===== src/rtl/mem_pkg.sv =====
// Shared types and encodings for the RV64I memory stage: FSM states, load/store
// funct3 codes, writeback result-source selects and access-size helpers.
package mem_pkg;

  typedef enum logic [0:0] {
    IDLE = 1'b0,
    BUSY = 1'b1
  } state_e;

  localparam logic [2:0] F3_B  = 3'b000;
  localparam logic [2:0] F3_H  = 3'b001;
  localparam logic [2:0] F3_W  = 3'b010;
  localparam logic [2:0] F3_D  = 3'b011;
  localparam logic [2:0] F3_BU = 3'b100;
  localparam logic [2:0] F3_HU = 3'b101;
  localparam logic [2:0] F3_WU = 3'b110;

  localparam logic [1:0] RS_ALU = 2'b00;
  localparam logic [1:0] RS_MEM = 2'b01;
  localparam logic [1:0] RS_PC4 = 2'b10;

  // Byte-enable pattern for an access of the given size, before shifting to its offset.
  function automatic logic [7:0] size_mask(input logic [1:0] size);
    logic [7:0] m;
    case (size)
      2'b00:   m = 8'h01;
      2'b01:   m = 8'h03;
      2'b10:   m = 8'h0F;
      2'b11:   m = 8'hFF;
      default: m = 8'h00;
    endcase
    return m;
  endfunction

  function automatic logic is_misaligned(input logic [2:0] offset, input logic [2:0] funct3,
                                         input logic is_load, input logic is_store);
    logic bad;
    case (funct3[1:0])
      2'b00:   bad = 1'b0;
      2'b01:   bad = offset[0];
      2'b10:   bad = (offset[1:0] != 2'b00);
      2'b11:   bad = (offset != 3'b000);
      default: bad = 1'b1;
    endcase
    if (is_load && (funct3 == 3'b111)) begin
      bad = 1'b1;
    end else if (is_store && funct3[2]) begin
      bad = 1'b1;
    end else begin
      bad = bad;
    end
    return bad;
  endfunction

endpackage


===== src/rtl/memory_stage_load_extend.sv =====
// Combinational load formatter: selects the addressed lane of a read doubleword
// and sign- or zero-extends it according to funct3.
module load_extend
  import mem_pkg::*;
(
  input  logic [63:0] i_rdata,
  input  logic [2:0]  i_offset,
  input  logic [2:0]  i_funct3,
  output logic [63:0] o_data
);

  logic [63:0] w_lane;

  assign w_lane = i_rdata >> {i_offset, 3'b000};

  // Size/sign selection; the reserved encoding yields zero.
  always_comb begin
    o_data = 64'd0;
    case (i_funct3)
      F3_B:    o_data = {{56{w_lane[7]}}, w_lane[7:0]};
      F3_H:    o_data = {{48{w_lane[15]}}, w_lane[15:0]};
      F3_W:    o_data = {{32{w_lane[31]}}, w_lane[31:0]};
      F3_D:    o_data = w_lane;
      F3_BU:   o_data = {56'd0, w_lane[7:0]};
      F3_HU:   o_data = {48'd0, w_lane[15:0]};
      F3_WU:   o_data = {32'd0, w_lane[31:0]};
      default: o_data = 64'd0;
    endcase
  end

endmodule


===== src/rtl/memory_stage.sv =====
// RV64I MEM stage with MEM/WB register: drives a variable-latency data memory
// through a req/response handshake and stalls upstream while an access is open.
module memory_stage
  import mem_pkg::*;
#(
  parameter int              XLEN      = 64,
  parameter logic [XLEN-1:0] RESET_PC4 = 64'h0
) (
  input  logic            clk,
  input  logic            rst_n,
  input  logic            Valid_M,
  input  logic [XLEN-1:0] ALUResult_M,
  input  logic [XLEN-1:0] WriteData_M,
  input  logic [XLEN-1:0] PCPlus4_M,
  input  logic [4:0]      Rd_M,
  input  logic            RegWrite_M,
  input  logic [1:0]      ResultSrc_M,
  input  logic            MemRead_M,
  input  logic            MemWrite_M,
  input  logic [2:0]      Funct3_M,
  output logic            DMemReq,
  output logic            DMemWe,
  output logic [XLEN-1:0] DMemAddr,
  output logic [XLEN-1:0] DMemWData,
  output logic [7:0]      DMemBe,
  input  logic [XLEN-1:0] DMemRData,
  input  logic            DMemRspValid,
  output logic            Stall_M,
  output logic [XLEN-1:0] ALUResult_W,
  output logic [XLEN-1:0] ReadData_W,
  output logic [XLEN-1:0] PCPlus4_W,
  output logic [1:0]      ResultSrc_W,
  output logic [4:0]      Rd_W,
  output logic            RegWrite_W,
  output logic            Valid_W,
  output logic            Misaligned_W
);

  state_e          r_state;
  state_e          w_next;
  logic [2:0]      w_offset;
  logic            w_access;
  logic            w_mis;
  logic            w_mis_acc;
  logic            w_req;
  logic            w_done;
  logic            w_capture;
  logic [7:0]      w_be;
  logic [XLEN-1:0] w_wdata;
  logic [XLEN-1:0] w_ext;

  assign w_offset  = ALUResult_M[2:0];
  assign w_access  = Valid_M & (MemRead_M | MemWrite_M);
  assign w_mis     = is_misaligned(w_offset, Funct3_M, MemRead_M, MemWrite_M);
  assign w_mis_acc = w_access & w_mis & (r_state == IDLE);
  assign w_done    = (r_state == BUSY) & DMemRspValid;

  // Request is qualified with rst_n so an aborted access drops it the moment reset asserts.
  assign w_req     = rst_n & (((r_state == IDLE) & w_access & ~w_mis) | (r_state == BUSY));
  assign w_capture = ((r_state == IDLE) & ~(w_access & ~w_mis)) | w_done;
  assign w_be      = size_mask(Funct3_M[1:0]) << w_offset;

  assign DMemReq   = w_req;
  assign DMemWe    = w_req & MemWrite_M;
  assign DMemBe    = w_req ? w_be : 8'h00;
  assign DMemAddr  = {ALUResult_M[XLEN-1:3], 3'b000};
  assign DMemWData = w_wdata;
  assign Stall_M   = w_req & ~w_done;

  // Store data replicated across every lane so the byte enables alone pick the target bytes.
  always_comb begin
    w_wdata = WriteData_M;
    case (Funct3_M[1:0])
      2'b00:   w_wdata = {8{WriteData_M[7:0]}};
      2'b01:   w_wdata = {4{WriteData_M[15:0]}};
      2'b10:   w_wdata = {2{WriteData_M[31:0]}};
      2'b11:   w_wdata = WriteData_M;
      default: w_wdata = WriteData_M;
    endcase
  end

  load_extend u_load_extend (
    .i_rdata  (DMemRData),
    .i_offset (w_offset),
    .i_funct3 (Funct3_M),
    .o_data   (w_ext)
  );

  // Access FSM next-state.
  always_comb begin
    w_next = r_state;
    case (r_state)
      IDLE:    w_next = (w_access && !w_mis) ? BUSY : IDLE;
      BUSY:    w_next = DMemRspValid ? IDLE : BUSY;
      default: w_next = IDLE;
    endcase
  end

  // State register.
  always_ff @(posedge clk or negedge rst_n) begin
    if (!rst_n) begin
      r_state <= IDLE;
    end else begin
      r_state <= w_next;
    end
  end

  // MEM/WB register; cycles without a completed instruction insert a bubble.
  always_ff @(posedge clk or negedge rst_n) begin
    if (!rst_n) begin
      ALUResult_W  <= '0;
      ReadData_W   <= '0;
      PCPlus4_W    <= RESET_PC4;
      ResultSrc_W  <= 2'b00;
      Rd_W         <= 5'd0;
      RegWrite_W   <= 1'b0;
      Valid_W      <= 1'b0;
      Misaligned_W <= 1'b0;
    end else begin
      ALUResult_W <= ALUResult_M;
      PCPlus4_W   <= PCPlus4_M;
      ResultSrc_W <= ResultSrc_M;
      Rd_W        <= Rd_M;
      if (w_capture) begin
        Valid_W      <= Valid_M;
        RegWrite_W   <= Valid_M & RegWrite_M & ~w_mis_acc;
        Misaligned_W <= w_mis_acc;
        ReadData_W   <= (w_done && MemRead_M) ? w_ext : '0;
      end else begin
        Valid_W      <= 1'b0;
        RegWrite_W   <= 1'b0;
        Misaligned_W <= 1'b0;
        ReadData_W   <= '0;
      end
    end
  end

endmodule


===== config.mk =====
export PLATFORM = asap7
export DESIGN_NAME = memory_stage
export DESIGN_NICKNAME = d
export VERILOG_FILES = /design/src/rtl/mem_pkg.sv /design/src/rtl/memory_stage_load_extend.sv /design/src/rtl/memory_stage.sv
export SDC_FILE = /design/constraint.sdc
export NUM_CORES = 1
export LEC_CHECK = 0
export ABC_AREA = 1
export BUFFER_PORTS_ARGS = -buffer_cell BUFx2_ASAP7_75t_R
export CORE_MARGIN = 2
export CORE_UTILIZATION = 44
export CORNER = TC
export CTS_CLUSTER_SIZE = 20
export DETAILED_ROUTE_END_ITERATION = 7
export PLACE_DENSITY = 0.85
export SLEW_MARGIN = 40
export SYNTH_ARGS = -nofsm -noshare
export SYNTH_HDL_FRONTEND = slang
export SYNTH_HIERARCHICAL = 1
export SYNTH_MINIMUM_KEEP_SIZE = 0
export SYNTH_SLANG_ARGS = --single-unit
export TNS_END_PERCENT = 1

===== constraint.sdc =====
# times in ps, capacitances in fF
create_clock -name clk -period 260 [get_ports clk]
set_input_delay 52 -clock clk [delete_from_list [all_inputs] [get_ports clk]]
set_output_delay 52 -clock clk [all_outputs]
set_load 3 [all_outputs]

* Yosys cells after proc, flatten, opt, wreduce, memory -nomap -nowiden
Index checks and enable logic that the tools add are counted.
** Cells by class
- $add $sub $neg :: 0
- Multipliers :: 0
- Divide/modulo/power cells :: 0
- $lt $le $gt $ge :: 0
- Equal/unequal tests :: 10
- Shift operators :: 2
- Muxes and demuxes :: 15
- Bitwise operators :: 21
- Reductions and logical operators :: 9
** Operators with widths (number)
- $pmux W64 S7 :: 1
- $pmux W64 S4 :: 1
- $mux W64 :: 2
- $shr A64 B6 Y64 :: 1
- $pmux W8 S4 :: 1
- $and A1 B1 Y1 :: 13
- $eq A3 B3 Y1 const B :: 4
- $mux W8 :: 1
- $shl A8 B3 Y8 :: 1
- $mux W1 :: 7
- $eq A3 B2 Y1 const B :: 2
- $not A1 Y1 :: 5
- $eq A2 B2 Y1 const B :: 2
- $logic_and A1 B1 Y1 :: 4
- $pmux W1 S4 :: 1
- $eq A3 B1 Y1 const B :: 1
- $logic_not A3 Y1 :: 1
- $or A1 B1 Y1 :: 3
- $reduce_bool A3 Y1 :: 1
- $eq A2 B1 Y1 const B :: 1
- $logic_not A2 Y1 :: 1
- $pmux W1 S2 :: 1
- $reduce_bool A2 Y1 :: 1
- $logic_not A1 Y1 :: 1
** Word-level totals
- Register bits :: 203
- Bits in latches :: 0
- Bits in writable memories :: 0
- ROM bits :: 0
- Input port bits :: 273
- Memories :: 0

* Depth between registers and ports, before layout
Gate-level depths: netlist of run 1.
- Depth after elaboration :: 10
- Gate-level depth with buffers :: 11

* Cells and area by module
Netlist of run 1, hierarchy kept.
** By module, submodules not included
- memory_stage :: times used 1, cells each 742, area an instance 117.500 um^2, seq. area each 76.953 um^2
- load_extend :: times used 1, cells each 474, area an instance 49.091 um^2, seq. area each 0.000 um^2

* Worst setup path after synthesis of run 1
No wires, ideal clock.
- Kind :: input-to-reg
- Start :: input ALUResult_M[0]
- End :: register ReadData_W[43]
- Setup time :: 18.8 ps
- Arrival :: 270.0 ps
- Data required time :: 241.2 ps
- Slack :: -28.8 ps
- Stages :: 11
- Path buffers :: 3
- Path through :: BUFx6f -> INVx5 -> NAND2x1 -> AOI21x1 -> OAI21x1 -> AOI21x1 -> NOR2x1 -> BUFx6f -> BUFx12f -> NAND3x2 -> AND2x2
** RTL lines
- from (decl) :: RTL line memory_stage.sv:12 : input logic [XLEN-1:0] ALUResult_M,
- $shr A64 B6 Y64 :: RTL line memory_stage_load_extend.sv:14 : assign w_lane = i_rdata >> {i_offset, 3'b000};
- $pmux W64 S7 :: RTL line memory_stage_load_extend.sv:19 : case (i_funct3)
- via w_ext[43] :: RTL line memory_stage.sv:50 : logic [XLEN-1:0] w_ext;
- $mux W64 :: RTL line memory_stage.sv:128 : ReadData_W <= (w_done && MemRead_M) ? w_ext : '0;
- $mux W64 :: RTL line memory_stage.sv:124 : if (w_capture) begin
- to (signal assigned) :: RTL line memory_stage.sv:128
- to (decl) :: RTL line memory_stage.sv:30 : output logic [XLEN-1:0] ReadData_W,
The timed path passes the listed nets, and every way through them passes these cells.

* Worst setup path in the final report of run 1
- Start :: register r_state
- End :: output DMemBe[7]
** Between the ends
- Cells in the longest elaborated chain, start to end :: 6
** RTL lines
- from (decl) :: RTL line memory_stage.sv:39 : state_e r_state;
- from (signal assigned) :: RTL line memory_stage.sv:104 : r_state <= w_next;
- $not A1 Y1 :: RTL line memory_stage.sv:59 : assign w_req = rst_n & (((r_state == IDLE) & w_access & ~w_mis) | (r_state == BUSY));
- $and A1 B1 Y1 (2 in a row) :: RTL line memory_stage.sv:59
- $or A1 B1 Y1 * :: RTL line memory_stage.sv:59
- $and A1 B1 Y1 * :: RTL line memory_stage.sv:59
- $mux W8 * :: RTL line memory_stage.sv:65 : assign DMemBe = w_req ? w_be : 8'h00;
- to (decl) :: RTL line memory_stage.sv:25 : output logic [7:0] DMemBe,
Every way passes the cells marked *; elsewhere a longest branch is shown, timed or not.

==> impl_metrics.csv, run 1 <==
group,metric,value,unit
die,die_h,23.46,µm
drt,drtPass1Iterations,4,
pwr,total_power,0.002385,W
critical_path,rrSetupSlack,32,ps
placed_design,placed_cells,2163,
global_route,grt_max_degree,65,
drt,totalWireLength,7383,µm
critical_path,worstReg2RegStart,"r_state",
synthesis,synth_seq_cells,203,
die,placement_rows,71,
sta,hold_viol,0,
cells_and_area,drive_gt1_frac,0.5579,
drt,drtIter0Drc,441,
sta,rsz0062_at_grt,"yes",
critical_path,setup.worst_path.start_class,"flip-flop",
synthesis,synth-main-ff-cell,"DFFASRHQNx1",
critical_path,worstSetupStartpoint,"r_state",
cts,cts_tree,"built",
placed_design,gp_congestion,0.6432,
sta,min_period,323.0,ps
global_route,grt_pass1_vias,15700,
critical_path,path_class,"flip-flop to output port",
sta,setup_viol,66,
sta,maxSlewHeadroom,0.6510,
critical_path,worstRegToRegCells,4,
pwr,p_leak,206.9,nW
sta,fmax,3096,MHz
min_path,hold_class,"primary input to flip-flop",
die,coreArea,371.6,µm²
synthesis,synth_compound_area_frac,0.1492,
sta,final_max_slew_viol_count,0,
critical_path,cp.arrival,271,ps
synthesis,synthAdderAreaFrac,0,
sta,fin_crit_sh,1.242,
drt,m2Wirelength,2034,µm
drt,dr_wl_m4,1526,µm
synthesis,synthArstFlopShare,1.000,
synthesis,ys_seq_area_frac,0.4619,
cts,clk_latency,98,ps
drt,antenna_left,0,
synthesis,synthesis.area,166.6,µm²
synthesis,yosysUniqueCellTypes,36,
sta,setup_tns,-2543,ps
die,ios,614,
critical_path,crit_path_end,"DMemBe[7]",
drt,routed.top_layer,"M6",
critical_path,end_kind,"output port",
cts,htree_num_levels,1,
status,status,"complete, but fails checks",
cells_and_area,final_cells,2612,
die,dieArea,550.3,µm²
global_route,grt_util_all_layers,0.1512,
synthesis,synthCells,1216,
pwr,vdd_drop_max,0.003560,V
placed_design,dp_hpwl,5089,µm
die,die_w,23.46,µm
drt,drcViolationCount,0,
cells_and_area,fin_nets,2731,
synthesis,synthXorXnorAreaFrac,0.001050,
sta,max_slew.worst_pin.slew,111.7,ps
cells_and_area,utilization,0.7123,
critical_path,critPathMaxFanout,7,
placed_design,port_buffers,610,
cts,post-cts-setup-buffer-count,0,
die,start_util,0.4483,
synthesis,synth.avg_cell_area,0.1370,µm²
drt,routedWlPerCell,2.827,µm
cts,cts_buffer_depth,3,
critical_path,reg2reg_to,"ReadData_W[4]",
cells_and_area,area_delta_synth_final,58.89,%
sta,finClkSkew,7.363,ps
pwr,power_density,9010,mW/mm²
sta,setup_slack,-62.97,ps
cts,cts_root_buffer,"BUFx4",
cts,clk_pin_slew,16,ps
critical_path,required,208,ps
drt,wl_m3,3321,µm
synthesis,yosys_warnings,33,
synthesis,synth-simple-area-share,0.2503,
drt,via_per_inst,6.539,
cts,numClockSinks,203,
cts,numCtsBuffers,24,
synthesis,synth_comb_area_leader,"simple AND/OR/NAND/NOR gates",
cells_and_area,antenna_cells,0,
status,violations,"setup timing",
global_route,grt_first_pass_wirelength,10340,µm
global_route,grt-ovfl-total,0,
run,drv_cap,0,
drt,vias,17080,
area by class of cell:
cell class	count	area, µm²
inverter	259	11.53
timing repair buffer	1148	90.22
clock inverter	1	0.1021
fill	1565	106.9
clock buffer	37	5.832
sequential	203	76.95
multi-input combinational	616	66.91
tie	206	9.010
tap	142	4.141
where the power goes:
| group | internal, W | switching [W] | leakage, nW | total, W |
|---|---|---|---|---|
| Sequential | 0.000718 | 0.0000227 | 34.1 | 0.000740 |
| Combinational | 0.000404 | 0.000488 | 165 | 0.000892 |
| Clock | 0.000425 | 0.000327 | 7.96 | 0.000753 |
| Total | 0.00155 | 0.000838 | 207 | 0.00238 |
what timing repair did:
item                       in CTS  in global routing
pin swaps                       0                  0
hold endpoints to repair      212                 16
hold buffers                  407                  2
setup endpoints to repair      64                 96
gates resized for setup        21                 32
routing by layer:
layer | global-route usage | vias up
M2 | 0.2984 | 8661
M1 | - | 5884
M4 | 0.1027 | 377
M7 | 0 | -
M3 | 0.2924 | 2148
M6 | 0 | 0
M5 | 0.05385 | 10
cells by family after synthesis:
kind of cell | Yosys count
buffers and inverters | 395
AND/OR/NAND/NOR | 381
AO/OA/AOI/OAI | 234
flip-flops | 203
other | 2
XOR/XNOR | 1
how the worst min path moves through the flow:
stage | slack (ps) | to | from | cells after the start
floorplan | 31 | ALUResult_W[0] | rst_n | 0
global placement | 57 | PCPlus4_W[33] | PCPlus4_M[33] | 1
detailed placement | 58 | PCPlus4_W[35] | PCPlus4_M[35] | 1
CTS | 1 | RegWrite_W | RegWrite_M | 5
global route | 1 | RegWrite_W | RegWrite_M | 5
finish | 5 | RegWrite_W | RegWrite_M | 5
per-stage QoR:
stage                     hold slack, ps  setup slack (ps)  instance area (µm²)
after floorplan                    30.84            -20.26                175.9
after global placement             57.48            -54.79                226.3
after detailed placement           57.61            -57.59                227.2
after CTS                          1.191            -66.58                263.5
after global routing               1.460            -76.13                264.7
final                              5.085            -62.97                264.7
synth_stat cells, drive strengths merged (15+ instances only):
cell       instances  area share
INV              259       0.069
DFFASRHQN        203        0.46
BUF              136       0.068
NAND2            110       0.059
AND2             103       0.054
AO21              96       0.050
OAI21             61       0.043
NOR2              53       0.029
AND3              33       0.017
NAND3             32       0.052
AOI21             29       0.020
OR3               21       0.011
OA21              19       0.012
AO221             16       0.014
OR2               15      0.0079
sequential cells by signal, summed over array words and instances (netlist names):
name / cells
ALUResult_W: 64
Misaligned_W: 1
PCPlus4_W: 64
Rd_W: 5
ReadData_W: 64
RegWrite_W: 1
ResultSrc_W: 2
Valid_W: 1
r_state: 1
worst max-delay path: stages, from the launching register on:
cell and delay [ps]:
DFFASRHQNx1 64, INVx2 14, AOI21x1 21, BUFx6f 31, NOR3x1 16, BUFx3 25
layout by cell type, fill, tap and decap left out, drive strengths merged:
cell type and instances:
BUF 1185, INV 260, DFFASRHQN 203, TIEHI 203
NAND2 110, AND2 103, AO21 96, OAI21 61
NOR2 53, AND3 33, NAND3 32, AOI21 29
OR3 21, OA21 19, AO221 16, OR2 15
NOR3 11, AO22 8, TIELO 3, OA211 3
AND4 2, XNOR2 1, AOI22 1, OR4 1
OAI22 1
No activity file was read; power rests on OpenSTA's default activity.
==> run 2, diff against run 1 <==
==> constraint.sdc (replaced) <==
# times in ps, capacitances in fF
create_clock -name clk -period 260 [get_ports clk]
set_input_delay 26 -clock clk [delete_from_list [all_inputs] [get_ports clk]]
set_output_delay 26 -clock clk [all_outputs]
set_load 3 [all_outputs]
==> run 2 against run 1 <==
Compared with the run above: the run still ends with setup timing unresolved; clock power decreased by 3.9%; global-route usage about the same; count of clock-buffer cells in the layout decreased by 2; power increased by 2.6%; sequential share of layout area decreased by 1.7 points; clock skew decreased by 2.0 ps; critical path type unchanged; highest routed layer unchanged; setup slack improved by 22 ps; flip-flop and latch count unchanged; hold slack improved by 0.41 ps; fmax increased by 7.4%; critical path depth unchanged.
==> impl_metrics.csv, run 2 (synthesis gave the netlist of run 1 again) <==
group,metric,value,unit
status,status,"complete, but fails checks",
status,violations,"setup timing",
sta,hold_viol,0,
critical_path,required,234,ps
placed_design,port_buffers,610,
die,die_w,23.46,µm
sta,max_slew.worst_pin.slew,164.6,ps
cts,htree_num_levels,1,
sta,rsz0062_at_grt,"yes",
critical_path,critPathTopFamily,"buffers and inverters",
die,ios,614,
die,start_util,0.4483,
run,drv_cap,0,
critical_path,path_cells,"INVx2, AOI21x1, BUFx10, NOR3x2, BUFx6f",
pwr,power_density,8691,mW/mm²
cells_and_area,drive_gt1_frac,0.5996,
pwr,switchingPower,0.0008896,W
critical_path,worstReg2RegStart,"r_state",
pwr,p_sw_frac,0.3635,
critical_path,worstSetupStartpoint,"r_state",
placed_design,gp_congestion,0.6559,
pwr,combPwrFrac,0.402,
placed_design,dp_hpwl,5054,µm
cells_and_area,multi_input_area,67.16,µm²
cells_and_area,final_cells,2864,
sta,setup_slack,-40.59,ps
cells_and_area,antenna_cells,0,
drt,totalWireLength,8316,µm
cells_and_area,nFillCells,1519,
global_route,grt_util_all_layers,0.1513,
global_route,grt-ovfl-total,0,
cells_and_area,area_delta_synth_final,69.05,%
cells_and_area,fin_area,281.6,µm²
cts,numClockSinks,203,
global_route,grt_max_degree,106,
global_route,grt_pass1_vias,15690,
cts,clk_latency,96,ps
drt,vias,18890,
critical_path,critPathMaxStageDelay,64,ps
cts,cts_tree,"built",
drt,routedWlPerCell,2.904,µm
pwr,p_leak,219.1,nW
cts,numCtsBuffers,24,
drt,drtPass1Iterations,4,
sta,fin_crit_sh,1.156,
critical_path,critPathMaxFanout,5,
critical_path,worst-path-buf-inv,3,
drt,drtIter0Drc,542,
drt,antenna_left,0,
sta,min_period,300.6,ps
pwr,vdd_drop_max,0.004107,V
min_path,hold_class,"primary input to flip-flop",
placed_design,placed_cells,2133,
critical_path,cp.arrival,275,ps
drt,via_per_inst,6.594,
pwr,p_clk_frac,0.296,
cells_and_area,layout_common_cells,"BUFx2 (1,291), INVx1 (254), DFFASRHQNx1 (203), TIEHIx1 (203)",
die,dieArea,550.3,µm²
sta,maxSlewHeadroom,0.4858,
cells_and_area,reg.largest.list,"ALUResult_W x64, PCPlus4_W x64, ReadData_W x64",
drt,drcViolationCount,0,
pwr,internal_power,0.001558,W
sta,fmax,3327,MHz
critical_path,end_kind,"output port",
critical_path,setup.worst_path.start_class,"flip-flop",
die,coreArea,371.6,µm²
cts,cts_root_buffer,"BUFx4",
cells_and_area,fin_nets,2983,
critical_path,path_class,"flip-flop to output port",
cells_and_area,regArea,76.95,µm²
sta,setup_viol,13,
cts,cts_buffer_depth,3,
min_path,worstHoldStart,"DMemRData[35]",
cells_and_area,layout_commonest_cell,"BUFx2",
cts,clk_pin_slew,15,ps
global_route,grt_first_pass_wirelength,10310,µm
placed_design,placed_area,223.7,µm²
critical_path,cpMaxStageDelayCell,"DFFASRHQNx1",
sta,finClkSkew,5.362,ps
pwr,seqPwrFrac,0.303,
die,placement_rows,71,
die,die_h,23.46,µm
sta,final_max_slew_viol_count,0,
[run 2: per-layer routing]
layer / wire [µm] / track usage / part of all wire / vias to the layer above
M1: - / - / - / 6392
M2: 2195 / 0.3003 / 0.26 / 9380
M3: 3696 / 0.2950 / 0.44 / 2606
M4: 1894 / 0.1048 / 0.23 / 489
M5: 519 / 0.04620 / 0.062 / 18
M6: 10 / 0 / 0.0012 / 0
M7: 0 / 0 / 0 / -
[run 2: worst min-delay path, delay by kind of cell]
family / cells / cell delay [ps]
buf+inv: 1 / 17
simple gates: 1 / 19
compound gates: 3 / 53
[run 2: per-stage QoR]
stage / hold WS [ps] / utilization / power, W / TNS, ps / setup slack, ps
finish: 5.497 / 0.7578 / 0.002448 / -415.9 / -40.59
global route: 0.4904 / 0.7578 / 0.002502 / -657.5 / -54.25
CTS: -37.96 / 0.7050 / 0.002309 / -427.5 / -42.40
detailed placement: 30.68 / 0.6018 / 0.001479 / -1086 / -26.70
global placement: 31.22 / 0.6018 / 0.001471 / -855.2 / -20.49
floorplan: 4.837 / - / 0.001212 / 0 / 3.183
[run 2: layout make-up]
| class | instances | area share |
|---|---|---|
| clock buffer | 35 | 0.01864 |
| clock inverter | 3 | 0.0008283 |
| inverter | 259 | 0.04080 |
| multi-input combinational | 616 | 0.2385 |
| sequential | 203 | 0.2732 |
| tap | 142 | 0.01470 |
| tie | 206 | 0.03199 |
| timing repair buffer | 1400 | 0.3813 |
[run 2: final timing paths]
path / endpoint / slack, ps / depth (start not counted)
setup / recovery: DMemBe[7] / -41 / 5
hold / removal: ReadData_W[19] / 5 / 5
setup reg to reg: ReadData_W[1] / 5 / 6
hold reg to reg: Misaligned_W / 105 / 3
max in group asynchronous: ALUResult_W[40] / 121 / 8
min in group asynchronous: ReadData_W[5] / 19 / 6
[run 2: what timing repair did]
| item | CTS | global route |
|---|---|---|
| gates resized for setup | 24 | 6 |
| pin swaps | 0 | 1 |
| gates cloned | 1 | 0 |
| endpoints found under the setup margin | 11 | 26 |
| hold endpoints to repair | 302 | 90 |
| hold buffers | 436 | 251 |
| setup buffers | 2 | 1 |
[run 2: power groups by stage]
stage                     clock network [W]  registers [W]  logic, W
after detailed placement                  0       0.000751  0.000728
after floorplan                           0       0.000747  0.000465
after global routing               0.000746       0.000741   0.00101
after CTS                          0.000704       0.000736  0.000870
after global placement                    0       0.000750  0.000721
final                              0.000724       0.000741  0.000983
==> run 3, diff against run 2 <==
BUFFER_PORTS_ARGS = not set   (was -buffer_cell BUFx2_ASAP7_75t_R)
CORE_UTILIZATION = 55   (was 44)
DONT_BUFFER_PORTS = 1   (was not set)
PLACE_DENSITY = 0.82   (was 0.85)
REMOVE_ABC_BUFFERS = 1   (was not set)
==> run 3 against run 2 <==
Compared with the run above: the run ends with hold timing, setup timing unresolved; power down 11%; final area down 19%; setup slack better by 24 ps; via count down 19%; cell count down 25%; combinational power down 29%; first-iteration DRC count down 2.4%; count of clock-buffer cells in the layout up 2; utilization up 1.1 points; sequential power about the same.
==> impl_metrics.csv, run 3 (synthesis gave the netlist of run 1 again) <==
group,metric,value,unit
placed_design,placed_cells,1446,
die,dieArea,458.1,µm²
critical_path,path_cells,"INVx2, AOI21x1, BUFx6f, NOR3x2",
critical_path,critPathMaxStageDelay,63,ps
drt,routedWlPerCell,3.133,µm
min_path,hold_class,"primary input to flip-flop",
placed_design,dp_hpwl,3947,µm
sta,final_max_slew_viol_count,0,
global_route,grt_util_all_layers,0.1388,
placed_design,placed_area,171.7,µm²
cts,numCtsBuffers,23,
drt,drcViolationCount,0,
placed_design,gp_congestion,0.6224,
drt,via_per_inst,7.099,
pwr,p_leak,159.2,nW
cts,clk_pin_slew,18,ps
drt,drtIter0Drc,529,
pwr,total_power,0.002176,W
cells_and_area,nFillCells,1183,
critical_path,cpMaxStageDelayCell,"DFFASRHQNx1",
cells_and_area,final_cells,2146,
die,die_w,21.40,µm
global_route,grt_pass1_vias,11880,
cells_and_area,area_delta_synth_final,36.12,%
placed_design,port_buffers,0,
drt,vias,15230,
cts,clk_latency,93,ps
sta,max_slew.worst_pin.slew,176.7,ps
sta,finClkSkew,4.580,ps
sta,setup_viol,12,
sta,hold_slack,-33.95,ps
critical_path,setup.worst_path.start_class,"flip-flop",
cts,cts_buffer_depth,3,
cts,htree_num_levels,1,
critical_path,critPathTopFamily,"flip-flops",
status,violations,"hold timing, setup timing",
pwr,power_density,9595,mW/mm²
cts,cts_tree,"built",
cells_and_area,drive_gt1_frac,0.4589,
drt,antenna_left,0,
critical_path,required,234,ps
die,die_h,21.40,µm
sta,setup_tns,-171.2,ps
critical_path,path_class,"flip-flop to output port",
critical_path,worst-path-buf-inv,2,
drt,totalWireLength,6723,µm
die,placement_rows,63,
global_route,grt_max_degree,149,
drt,drtPass1Iterations,4,
cts,cts_root_buffer,"BUFx4",
die,ios,614,
cells_and_area,regArea,76.95,µm²
placed_design,post-place-ws,-2.212,ps
sta,rsz0062_at_grt,"yes",
run,drv_cap,0,
critical_path,end_kind,"output port",
cells_and_area,fin_area,226.8,µm²
critical_path,rrSetupSlack,42,ps
cells_and_area,fin_nets,2278,
cells_and_area,layout_common_cells,"BUFx2 (662), INVx1 (254), DFFASRHQNx1 (203), TIEHIx1 (203), NAND2x1 (106)",
cts,numClockSinks,203,
sta,maxSlewHeadroom,0.4477,
sta,min_period,276.8,ps
pwr,vdd_drop_max,0.005941,V
critical_path,critPathMaxFanout,8,
critical_path,cp.arrival,251,ps
status,status,"complete, but fails checks",
global_route,grt_first_pass_wirelength,7810,µm
die,coreArea,294.9,µm²
sta,hold_viol,92,
cells_and_area,antenna_cells,0,
cells_and_area,multi_input_area,67.00,µm²
sta,fmax,3613,MHz
global_route,grt-ovfl-total,0,
cells_and_area,layout_commonest_cell,"BUFx2",
sta,setup_slack,-16.77,ps
sta,fin_crit_sh,1.064,
die,start_util,0.5650,
cells_and_area,reg.largest.list,"ALUResult_W x64, PCPlus4_W x64, ReadData_W x64",
-- run 3: cell types whose count changed in the layout (fill, tap and decap cells not counted), moves of 2 or more --
cell / delta
BUFx2: -629
BUFx10: -4
BUFx8: +2
INVx5: +2
BUFx3: -47
NAND2x2: -4
NAND2x1: +4
BUFx6f: -23
-- run 3: power breakdown --
part | switching [W] | internal, W | leakage [nW]
Clock | 0.000342 | 0.000398 | 7.55
Combinational | 0.000407 | 0.000289 | 118
Sequential | 0.0000227 | 0.000717 | 34.1
Total | 0.000771 | 0.00140 | 159
-- run 3: cell type report --
type	count	area share
flip-flops and latches	203	0.3394
inverters	259	0.05047
clock buffers	37	0.02424
repair buffers	696	0.2334
clock inverters	3	0.001157
multi-input cells	616	0.2954
tie cells	206	0.03974
well taps	126	0.01620
-- run 3: repair_timing --
action                                  CTS  global route
hold buffers                            299           359
hold endpoints to repair                406           164
endpoints found under the setup margin   11            12
setup buffers                             0             0
-- run 3: worst register-to-register path: cells and delay by family (launching register included) --
kind | cells | stage delay, ps
buf+inv | 3 | 68
flops | 1 | 65
simple gates | 2 | 68
-- run 3: worst paths after layout --
check                                start              end  depth (start not counted)
max                                r_state        DMemBe[7]                          4
min                        ALUResult_M[11]  ALUResult_W[11]                          3
max reg2reg                        r_state   ReadData_W[63]                          5
min reg2reg                        r_state       RegWrite_W                          4
max in group asynchronous            rst_n       RegWrite_W                          8
min in group asynchronous            rst_n    PCPlus4_W[31]                          6
-- run 3: stage by stage --
step,hold WS (ps),util
CTS,-70.92,0.6772
global route,-39.58,0.7691
floorplan,4.837,-
global placement,11.43,0.5824
detailed placement,10.13,0.5824
finish,-33.95,0.7691
-- run 3: metal layers --
layer,share of wire,vias to the layer above,global-route usage,wire length [µm]
M1,-,4983,-,-
M2,0.24,7689,0.2429,1616
M3,0.47,2087,0.2948,3192
M4,0.20,468,0.08446,1368
M5,0.080,7,0.05771,541
M6,0.00045,0,0,3
M7,0,-,0,0
